===== src/rtl/barrel_unshifter_pkg.sv =====
// Shared definitions for the barrel un-shifter: default width, the amount
// width derivation and the per-stage record layout.
package barrel_unshifter_pkg;

  localparam int WIDTH_DEF = 8;

  // Rotate-amount width for a given data width (never below one bit).
  function automatic int amt_w_of(input int width);
    return (width < 2) ? 1 : $clog2(width);
  endfunction

  localparam int AMT_W_DEF = amt_w_of(WIDTH_DEF);

  // One pipeline stage's contents at the default width.
  typedef struct packed {
    logic [WIDTH_DEF-1:0] word;
    logic [AMT_W_DEF-1:0] amt;
    logic                 valid;
  } stage_t;

endpackage


===== src/rtl/barrel_unshifter_rotl_stage.sv =====
// One registered conditional left-rotate stage: rotates by 2^K when bit K of
// the carried amount is set, otherwise passes the word through. The stage
// accepts a new entry whenever it is empty or its successor is taking the
// current one, and holds otherwise.
module rotl_stage
  import barrel_unshifter_pkg::*;
#(
  parameter int WIDTH = WIDTH_DEF,
  parameter int AMT_W = amt_w_of(WIDTH),
  parameter int K     = 0
) (
  input  logic             clk,
  input  logic             rst_n,
  input  logic [WIDTH-1:0] prev_word,
  input  logic [AMT_W-1:0] prev_amt,
  input  logic             prev_valid,
  input  logic             next_load,
  output logic             load,
  output logic [WIDTH-1:0] word,
  output logic [AMT_W-1:0] amt,
  output logic             valid
);

  localparam int STEP = 1 << K;

  // Left rotate by STEP: take a WIDTH-wide window out of the doubled word.
  function automatic logic [WIDTH-1:0] rotl_step(input logic [WIDTH-1:0] w);
    logic [2*WIDTH-1:0] dbl;
    dbl = {w, w};
    return dbl[2*WIDTH-1-STEP -: WIDTH];
  endfunction

  assign load = ~valid | next_load;

  // Stage register: clear on reset, capture on load, hold under backpressure.
  always_ff @(posedge clk) begin
    if (!rst_n) begin
      word  <= '0;
      amt   <= '0;
      valid <= 1'b0;
    end else if (load) begin
      word  <= prev_amt[K] ? rotl_step(prev_word) : prev_word;
      amt   <= prev_amt;
      valid <= prev_valid;
    end
  end

endmodule


===== src/rtl/barrel_unshifter.sv =====
// Pipelined left rotator that undoes the team right-rotator: out_data is
// in_data rotated left by in_amt, AMT_W cycles later, with valid/ready flow
// control and full backpressure through every stage.
module barrel_unshifter
  import barrel_unshifter_pkg::*;
#(
  parameter int WIDTH = WIDTH_DEF,
  parameter int AMT_W = amt_w_of(WIDTH)
) (
  input  logic             clk,
  input  logic             rst_n,
  input  logic             in_valid,
  output logic             in_ready,
  input  logic [WIDTH-1:0] in_data,
  input  logic [AMT_W-1:0] in_amt,
  output logic             out_valid,
  input  logic             out_ready,
  output logic [WIDTH-1:0] out_data,
  output logic [AMT_W-1:0] out_amt
);

  if ((WIDTH < 2) || ((WIDTH & (WIDTH - 1)) != 0)) begin : g_bad_width
    $error("barrel_unshifter: WIDTH must be a power of two, at least 2");
  end

  // Index 0 is the upstream input; index k+1 is the register of stage k.
  logic [WIDTH-1:0] word_p [AMT_W+1];
  logic [AMT_W-1:0] amt_p  [AMT_W+1];
  logic             vld_p  [AMT_W+1];
  // load_p[k] is stage k's load; load_p[AMT_W] is the downstream acceptance.
  logic             load_p [AMT_W+1];

  assign word_p[0]     = in_data;
  assign amt_p[0]      = in_amt;
  assign vld_p[0]      = in_valid;
  assign load_p[AMT_W] = out_ready;

  for (genvar k = 0; k < AMT_W; k++) begin : g_stage
    rotl_stage #(
      .WIDTH (WIDTH),
      .AMT_W (AMT_W),
      .K     (k)
    ) u_stage (
      .clk        (clk),
      .rst_n      (rst_n),
      .prev_word  (word_p[k]),
      .prev_amt   (amt_p[k]),
      .prev_valid (vld_p[k]),
      .next_load  (load_p[k+1]),
      .load       (load_p[k]),
      .word       (word_p[k+1]),
      .amt        (amt_p[k+1]),
      .valid      (vld_p[k+1])
    );
  end

  // Held high during reset so upstream never sees a stall while the
  // pipeline is being cleared; anything offered then is discarded.
  assign in_ready  = load_p[0] | ~rst_n;

  assign out_data  = word_p[AMT_W];
  assign out_amt   = amt_p[AMT_W];
  assign out_valid = vld_p[AMT_W];

endmodule


===== config.mk =====
export PLATFORM = asap7
export DESIGN_NAME = barrel_unshifter
export DESIGN_NICKNAME = d
export VERILOG_FILES = /design/src/rtl/barrel_unshifter_pkg.sv /design/src/rtl/barrel_unshifter_rotl_stage.sv /design/src/rtl/barrel_unshifter.sv
export SDC_FILE = /design/constraint.sdc
export NUM_CORES = 1
export LEC_CHECK = 0
export ABC_AREA = 1
export BUFFER_PORTS_ARGS = -buffer_cell BUFx4_ASAP7_75t_R
export CAP_MARGIN = 10
export CORE_ASPECT_RATIO = 2
export CORE_UTILIZATION = 55
export CORNER = TC
export CTS_BUF_LIST = BUFx4_ASAP7_75t_R BUFx8_ASAP7_75t_R
export DETAILED_ROUTE_END_ITERATION = 12
export PLACE_DENSITY = 0.75
export REMOVE_ABC_BUFFERS = 1
export SYNTH_ARGS = -nofsm -noshare
export SYNTH_HDL_FRONTEND = slang
export SYNTH_SLANG_ARGS = --single-unit

===== constraint.sdc =====
# times in ps, capacitances in fF
create_clock -name clk -period 430 [get_ports clk]
set_input_delay 0 -clock clk [delete_from_list [all_inputs] [get_ports clk]]
set_output_delay 0 -clock clk [all_outputs]
set_load 1 [all_outputs]

==> run metrics, run 1 <==
Worst Setup End Kind=output port; final net count=277; grt total ovfl=0; Synth Instances=224; Pre-Repair DR Iteration Count=2; dominant cells by area after synthesis=DFFHQNx1 (36%), AOI21x1 (8.8%), AO21x1 (8.1%); Max Cap Viol=0; leakage=26.40 nW; final setup fails=0; vias in the first global route=1829; Routed WL=402 um; CTS-repair resized insts=0; DR WL/cell=1.193 um; post-synthesis sequential area ratio=36.07%; fin crit share=69.13%; placed cell area=31.99 sq um; PortBufs=27; Die W=7.143 um; core footprint=50.71 sq um; clock-pin slew on the worst setup and hold paths=21 ps; critical path's top delay family=simple AND/OR/NAND/NOR gates; M3 WL post-DR=240 um; Antenna diodes=0; CP max stage delay=76 ps; synth unique cells=20; clock latency on the worst-skew pair=56 ps; share of cells above drive strength 1=28.52%; post-CTS setup buffer count=0; 1st-iter DRT viols=30; Clock Sinks=36; fmax=3.364 GHz; max-slew violations=0; Final Hold Violating Endpoints=0; hold path start=out_ready; synthesized area=29.10 sq um; Synth top cells by count=DFFHQNx1 (36), INVx1 (33), AO21x1 (27); Slowest-stage cell, CP=DFFHQNx1; most frequent cell after synthesis=DFFHQNx1; post-detail-place hpwl=297.7 um; DRC=0; fin util=68.23%; Fin Setup TNS=0 ps; DR vias/cell=5.211; CTS tree=built; Longest Clk Path Bufs=2; Routed Antenna Nets=0; io pins=28; Worst EP required=430 ps; global-route wire length before repair=717 um; M4 wire length=22 um; CP Class=flip-flop to output port; area share of the largest cell type after synthesis=36.07%; crit path max fanout=14; HP Class=input pin to flip-flop; H-tree level count=2; GPL Wtd Cong=0.5200; CP bufs+invs=1; M2 WL=122 um; Clock Skew=3.744 ps; critical path launch point type=flip-flop; P per Cell Area=6355 mW/mm^2; Total Die Area=87.76 sq um; num rows=37; mean post-synth cell area=0.1299 sq um; slew margin rel.=44.00%; RSZ-0062 raised after global routing=false; Worst Setup SP=g_stage[2].u_stage.valid; area growth from synthesis to layout=18.89%; area leader, netlist=DFFHQNx1; Die Y-Extent=12.29 um; Ys Warns=1; Starting Density=57.39%; largest net degree at the start of global routing=35; FF+latch count, synth=36; All-Layer GR Usage=6.346%; worst slew pin tran=179.2 ps; CTS root buffer=BUFx4; Critical Path AT=297 ps; outcome=finished, final reports clean; ys async rst share=0%; Reg2Reg Setup Slack=181 ps; Post-Layout Inst Area=34.60 sq um; clock buffer count from CTS=5; Worst VDD drop=3.254 mV; routed via count=1756; Synth Flop Type=DFFHQNx1; worst path cell trace=NOR2x2 > NAND2x2 > NOR2x1 > NAND2x1 > BUFx4; Final min period=297.3 ps; FF-to-FF Start=g_stage[0].u_stage.valid
==> tightest hold or removal path: stages <==
cell    delay, ps
BUFx4          22
NOR2x2         22
OA21x2         29
==> cell families after synthesis <==
family,count (synthesis),share of synthesized area [%]
AOI/OAI and AO/OA,82,32.21
buffers and inverters,55,12.53
DFF,36,36.07
and+or+nand+nor,51,19.19
==> state kept, by name, summed over array words and instances (netlist names) <==
register               flops
g_stage.u_stage.word      24
g_stage.u_stage.amt        9
g_stage.u_stage.valid      3
==> layout by cell type (no fill, tap or decap) <==
master / netlist / final
AO21x1: 27 / 27
NOR2x2: 1 / 1
AOI211x1: 11 / 11
BUFx8: 0 / 2
NOR2x1: 20 / 20
INVx2: 3 / 3
INVx3: 0 / 1
BUFx2: 9 / 23
OA21x2: 3 / 3
NAND2x2: 1 / 1
NAND2x1: 9 / 9
NAND3x1: 11 / 11
AND2x2: 8 / 8
BUFx4: 0 / 32
INVx1: 33 / 33
NOR3x2: 1 / 1
OAI21x1: 19 / 19
DFFHQNx1: 36 / 36
AOI21x1: 22 / 22
==> routing by layer <==
layer | GRT usage, % | vias to the layer above | part of all wire (%)
M1 | - | 796 | -
M2 | 9.446 | 897 | 30
M3 | 15.42 | 45 | 60
M4 | 2.406 | 18 | 5.5
M5 | 3.075 | 0 | 4.0
M6 | 0 | 0 | 0
M7 | 0 | - | 0
==> path summary, 6_finish.rpt <==
path | to | depth (start not counted)
max | in_ready | 5
min | g_stage[2].u_stage.valid | 3
max reg2reg | g_stage[0].u_stage.word[7] | 3
min reg2reg | g_stage[2].u_stage.amt[0] | 1
==> power by group <==
part           leakage, nW  total, mW  switching, mW  internal (mW)
Combinational         17.2     0.0401         0.0201         0.0200
Sequential            8.09      0.110        0.00466          0.105
Clock                 1.15     0.0702         0.0328         0.0374
==> stage by stage <==
stage          power (mW)  cells  hold WS, ps  setup slack (ps)
5_1_grt            0.2265    337        2.530             118.7
2_1_floorplan      0.1388    205        2.865             200.6
6_report           0.2199    337        3.242             132.7
3_5_place_dp       0.1499    306        29.97             182.8
3_3_place_gp       0.1496    306        29.81             185.3
4_1_cts            0.2215    337        1.631             134.2
==> area by class of cell <==
type	count	area, sq um
clock buffer	7	0.8602
clock inverter	1	0.07290
fill	272	16.11
inverter	36	1.618
multi-input combinational	133	14.96
sequential	36	10.50
tap	74	2.158
timing repair buffer	50	4.432
==> timing repair <==
action / in CTS / in global routing
hold buffers: 23 / 0
hold endpoints to repair: 14 / 0
setup endpoints to repair: 0 / 0
(Power assumes the default switching activity.)
==> run 2, diff against run 1 <==
==> constraint.sdc (replaced) <==
# times in ps, capacitances in fF
create_clock -name clk -period 290 [get_ports clk]
set_input_delay 0 -clock clk [delete_from_list [all_inputs] [get_ports clk]]
set_output_delay 0 -clock clk [all_outputs]
set_load 1 [all_outputs]
==> run metrics, run 2 (synthesis results as in run 1) <==
final setup fails=0 (unchanged); Worst Hold Path Cells=5 (was 3); CP Class=flip-flop to output port (unchanged); DRC=0 (unchanged); GPL Wtd Cong=0.5144 (was 0.5200); clock-pin slew on the worst setup and hold paths=21 ps (about the same); Hold Path End=g_stage[0].u_stage.amt[2] (was g_stage[2].u_stage.valid); vias in the first global route=1730 (was 1829); placed cell area=32.22 sq um (was 31.99 sq um); commonest cells after routing, fill and taps aside=DFFHQNx1 (36), INVx1 (33), BUFx4 (32) (unchanged); global-route wire length before repair=685 um (was 717 um); hold path start=in_amt[2] (was out_ready); slew margin rel.=55.07% (was 44.00%); area growth from synthesis to layout=19.54% (was 18.89%); Worst VDD drop=4.390 mV (was 3.254 mV); clock buffer count from CTS=5 (unchanged); HP Class=input pin to flip-flop (unchanged); clock latency on the worst-skew pair=55 ps (was 56 ps); CTS tree=built (unchanged); Starting Density=57.39% (unchanged); io pins=28 (unchanged); Critical Path AT=255 ps (was 297 ps); final net count=280 (was 277); Total Die Area=87.76 sq um (unchanged); Final Hold Violating Endpoints=0 (unchanged); Antenna diodes=0 (unchanged); PortBufs=27 (unchanged); worst slew pin tran=143.8 ps (was 179.2 ps); max FFs per register=24 (unchanged); CP bufs+invs=1 (unchanged); DR WL/cell=1.171 um (was 1.193 um); Post-Layout Inst Area=34.79 sq um (was 34.60 sq um); CP max stage delay=76 ps (about the same); Clock Skew=2.560 ps (was 3.744 ps); fin crit share=87.81%; All-Layer GR Usage=6.137% (was 6.346%); largest net degree at the start of global routing=35 (unchanged); worst path cell trace=NOR2x2 > NAND2x2 > NOR2x1 > NAND2x1 > BUFx4 (unchanged); Top reg by flops=g_stage.u_stage.word (unchanged); Pre-Repair DR Iteration Count=4 (was 2); core footprint=50.71 sq um (unchanged); Die Y-Extent=12.29 um (unchanged); DR vias/cell=5.138 (was 5.211); Reg2Reg Setup Slack=62 ps (was 181 ps); most common cell after layout, fill and taps aside=DFFHQNx1 (unchanged); r2r worst-path depth=5 (was 3); Fin Setup TNS=0 ps (unchanged); Die W=7.143 um (unchanged); crit path max fanout=14 (unchanged); H-tree level count=2 (unchanged); CTS root buffer=BUFx4 (unchanged); share of cells above drive strength 1=29.32% (was 28.52%); outcome=finished, final reports clean (unchanged); Max Cap Viol=0 (unchanged); Worst EP required=290 ps (was 430 ps); post-detail-place hpwl=303.9 um (was 297.7 um); num rows=37 (unchanged); routed via count=1747 (was 1756); leakage=26.92 nW (was 26.40 nW); 1st-iter DRT viols=24 (was 30); P per Cell Area=9045 mW/mm^2 (was 6355 mW/mm^2); critical path launch point type=flip-flop (unchanged); max-slew violations=0 (unchanged); grt total ovfl=0 (unchanged); Worst Setup End Kind=output port (unchanged); fmax=3.927 GHz; Routed WL=398 um (was 402 um); critical path's top delay family=simple AND/OR/NAND/NOR gates (unchanged); Slowest-stage cell, CP=DFFHQNx1 (unchanged); Final min period=254.6 ps; Largest regs=g_stage.u_stage.word: 24 flops, g_stage.u_stage.amt: 9 flops, g_stage.u_stage.valid: 3 flops (unchanged); RSZ-0062 raised after global routing=false (unchanged); Clock Sinks=36 (unchanged); Longest Clk Path Bufs=2 (unchanged); Routed Antenna Nets=0 (unchanged); R2R Path End=g_stage[0].u_stage.amt[0] (was g_stage[0].u_stage.word[7]); FF-to-FF Start=g_stage[2].u_stage.valid (was g_stage[0].u_stage.valid)
[run 2: cell types whose count changed in the layout (fill, tap and decap cells not counted), sizes merged]
cell  change
BUF       +2
INV       +1
[run 2: per-layer routing]
metal  track usage [%]  vias up  share of wire [%]  wire length (um)
M7                   0        -                  0                 0
M1                   -      802                  -                 -
M2               8.359      883                 27               109
M5               3.588        0                5.0                20
M4               2.839       17                7.3                29
M3               14.69       45                 60               238
M6                   0        0                  0                 0
[run 2: report_power, final]
group          internal (mW)  total, mW  switching (mW)
combinational         0.0299     0.0608          0.0308
sequential             0.156      0.161         0.00591
clock                 0.0444     0.0924          0.0481
[run 2: worst register-to-register path: cells and delay by family (launching register included)]
kind,cells,stage delay [ps]
flip-flops,1,76
AND/OR/NAND/NOR,2,68
buffers and inverters,1,35
AO/OA/AOI/OAI,2,34
[run 2: worst max path at each step]
stage | from | end | slack [ps] | depth (start not counted)
final | g_stage[2].u_stage.valid | in_ready | 35 | 5
after global placement | g_stage[2].u_stage.valid | in_ready | 66 | 5
after CTS | g_stage[2].u_stage.valid | in_ready | 0.8 | 5
after floorplan | g_stage[0].u_stage.valid | g_stage[0].u_stage.word[7] | 61 | 3
after global routing | g_stage[2].u_stage.valid | in_ready | 22 | 5
after detailed placement | g_stage[2].u_stage.valid | in_ready | 63 | 5
[run 2: timing repair]
| item | in CTS | in global routing |
|---|---|---|
| resized for setup | 0 | 0 |
| endpoints found under the setup margin | 0 | 1 |
| setup buffers | 0 | 1 |
| hold buffers | 23 | 0 |
| endpoints found under the hold margin | 14 | 0 |
[run 2: final cells by class]
class	count	area, sq um
Clock buffer	6	0.6853
Clock inverter	2	0.1166
Fill cell	278	15.92
Inverter	36	1.618
Multi-Input combinational cell	133	14.96
Sequential cell	36	10.50
Tap cell	74	2.158
Timing Repair Buffer	53	4.753
[run 2: stage by stage]
step	power [mW]	instances	worst slack [ps]	hold slack [ps]	util, %
after global placement	0.2222	308	66.47	29.41	63.54
final	0.3147	340	35.36	3.465	68.60
after floorplan	0.2058	205	60.64	2.865	-
after global routing	0.3241	340	21.95	1.870	68.60
after CTS	0.3169	339	0.7838	2.430	68.43
after detailed placement	0.2227	308	63.37	29.93	63.54
==> run 3, diff against run 2 <==
--- a/config.mk
+++ b/config.mk
@@ -13,8 +13,10 @@
 export CORNER = TC
 export CTS_BUF_LIST = BUFx4_ASAP7_75t_R BUFx8_ASAP7_75t_R
 export DETAILED_ROUTE_END_ITERATION = 12
+export MAX_ROUTING_LAYER = M5
 export PLACE_DENSITY = 0.75
 export REMOVE_ABC_BUFFERS = 1
+export SETUP_SLACK_MARGIN = 40.0
 export SYNTH_ARGS = -nofsm -noshare
 export SYNTH_HDL_FRONTEND = slang
 export SYNTH_SLANG_ARGS = --single-unit
==> run metrics, run 3 (synthesis results as in run 1) <==
outcome=finished, final reports clean (unchanged); Max Cap Viol=0 (unchanged); 1st-iter DRT viols=33 (was 24); max FFs per register=24 (unchanged); Worst Setup End Kind=output port (unchanged); WHS=3.062 ps (was 3.465 ps); HP Class=input pin to flip-flop (unchanged); share of cells above drive strength 1=29.85% (was 29.32%); placed cell area=32.22 sq um (unchanged); Clock Skew=2.593 ps (was 2.560 ps); FF/Latch Area=10.50 sq um (unchanged); critical path's top delay family=flip-flops (was simple AND/OR/NAND/NOR gates); Starting Density=57.39% (unchanged); vias in the first global route=1726 (was 1730); grt total ovfl=0 (unchanged); Pre-Repair DR Iteration Count=4 (unchanged); Final min period=225.8 ps (was 254.6 ps); routed via count=1755 (was 1747); core footprint=50.71 sq um (unchanged); GPL Wtd Cong=0.5379 (was 0.5144); RSZ-0062 raised after global routing=false (unchanged); fmax=4.428 GHz (was 3.927 GHz); Largest regs=g_stage.u_stage.word: 24 flops, g_stage.u_stage.amt: 9 flops, g_stage.u_stage.valid: 3 flops (unchanged); crit path max fanout=3 (was 14); critical path launch point type=flip-flop (unchanged); largest net degree at the start of global routing=35 (unchanged); Top reg by flops=g_stage.u_stage.word (unchanged); Worst EP required=290 ps (about the same); slew margin rel.=54.68% (was 55.07%); clock-pin slew on the worst setup and hold paths=21 ps (about the same); Routed Antenna Nets=0 (unchanged); max-slew violations=0 (unchanged); global-route wire length before repair=687 um (was 685 um); fin util=68.95% (was 68.60%); Slowest-stage cell, CP=DFFHQNx1 (unchanged); DR vias/cell=5.132 (was 5.138); CP max stage delay=77 ps (was 76 ps); CTS root buffer=BUFx4 (unchanged); CTS-repair resized insts=0 (unchanged); Final Hold Violating Endpoints=0 (unchanged); area growth from synthesis to layout=20.14% (was 19.54%); H-tree level count=2 (unchanged); Routed WL=407 um (was 398 um); worst slew pin tran=145.0 ps (was 143.8 ps); CP Class=flip-flop to output port (unchanged); Antenna diodes=0 (unchanged); Clock Sinks=36 (unchanged); CTS tree=built (unchanged); All-Layer GR Usage=8.036% (was 6.137%); Critical Path AT=226 ps (was 255 ps); PortBufs=27 (unchanged); DR WL/cell=1.190 um (was 1.171 um); final setup fails=0 (unchanged); Total Die Area=87.76 sq um (unchanged); final net count=282 (was 280); Post-Layout Inst Area=34.96 sq um (was 34.79 sq um); Worst VDD drop=4.439 mV (was 4.390 mV); DRC=0 (unchanged); clock latency on the worst-skew pair=55 ps (about the same); multi-input logic area=14.96 sq um (unchanged); clock buffer count from CTS=5 (unchanged); CP bufs+invs=1 (unchanged); commonest cells after routing, fill and taps aside=DFFHQNx1 (36), INVx1 (33), BUFx4 (32) (unchanged); worst path cell trace=NOR2x2 > NAND2x2 > NOR2x1 > NAND2x1 > BUFx4 (unchanged); fin crit share=77.88% (was 87.81%); Fin Setup TNS=0 ps (unchanged); Die W=7.143 um (unchanged); most common cell after layout, fill and taps aside=DFFHQNx1 (unchanged); post-detail-place hpwl=303.6 um (was 303.9 um); Longest Clk Path Bufs=2 (unchanged); Die Y-Extent=12.29 um (unchanged); fill cell count=270 (was 278); P per Cell Area=9003 mW/mm^2 (was 9045 mW/mm^2); num rows=37 (unchanged); io pins=28 (unchanged); leakage=27.30 nW (was 26.92 nW)
-- run 3: cell types whose count changed in the layout (fill, tap and decap cells not counted), sizes merged --
cell / change
BUF: +2
-- run 3: what timing repair did --
action,in CTS,in global routing
setup endpoints to repair,1,0
endpoints found under the hold margin,14,0
hold buffers,23,0
setup buffers,3,0
-- run 3: final cells by class --
type                    count  area share, %
clock buffers               6          1.960
clock inverters             2         0.3336
inverters                  36          4.629
multi-input cells         133          42.79
flip-flops and latches     36          30.03
well taps                  74          6.172
repair buffers             55          14.10
-- run 3: worst min-delay path: cells and delay by family --
| family | cells | cell delay, ps |
|---|---|---|
| buf+inv | 3 | 57 |
| compound gates | 2 | 15 |
-- run 3: metrics by stage --
stage	total power, mW	instances	setup slack, ps
global route	0.3245	342	51.53
CTS	0.3174	342	62.78
detailed placement	0.2227	308	63.31
global placement	0.2222	308	66.39
finish	0.3148	342	64.16
floorplan	0.2058	205	60.64
-- run 3: final timing paths --
| check | startpoint | endpoint | slack, ps | cells after the start |
|---|---|---|---|---|
| max reg2reg | g_stage[2].u_stage.valid | g_stage[2].u_stage.word[4] | 77 | 4 |
| max | g_stage[2].u_stage.valid | in_ready | 64 | 5 |
| min | in_amt[2] | g_stage[0].u_stage.amt[2] | 3 | 5 |
| min reg2reg | g_stage[1].u_stage.amt[0] | g_stage[2].u_stage.amt[0] | 52 | 1 |
-- run 3: power breakdown --
| part | leakage (nW) | switching (mW) | internal, mW |
|---|---|---|---|
| sequential | 8.09 | 0.00590 | 0.156 |
| clock | 0.938 | 0.0478 | 0.0444 |
| combinational | 18.3 | 0.0310 | 0.0301 |
-- run 3: metal layers --
metal	part of all wire [%]	vias to the layer above	wire length (um)	global-route usage, %
M7	0	-	0	-
M6	0	0	0	-
M5	4.4	0	18	3.495
M4	5.7	17	23	2.214
M3	60	47	246	14.93
M2	29	885	118	8.884
M1	-	806	-	-
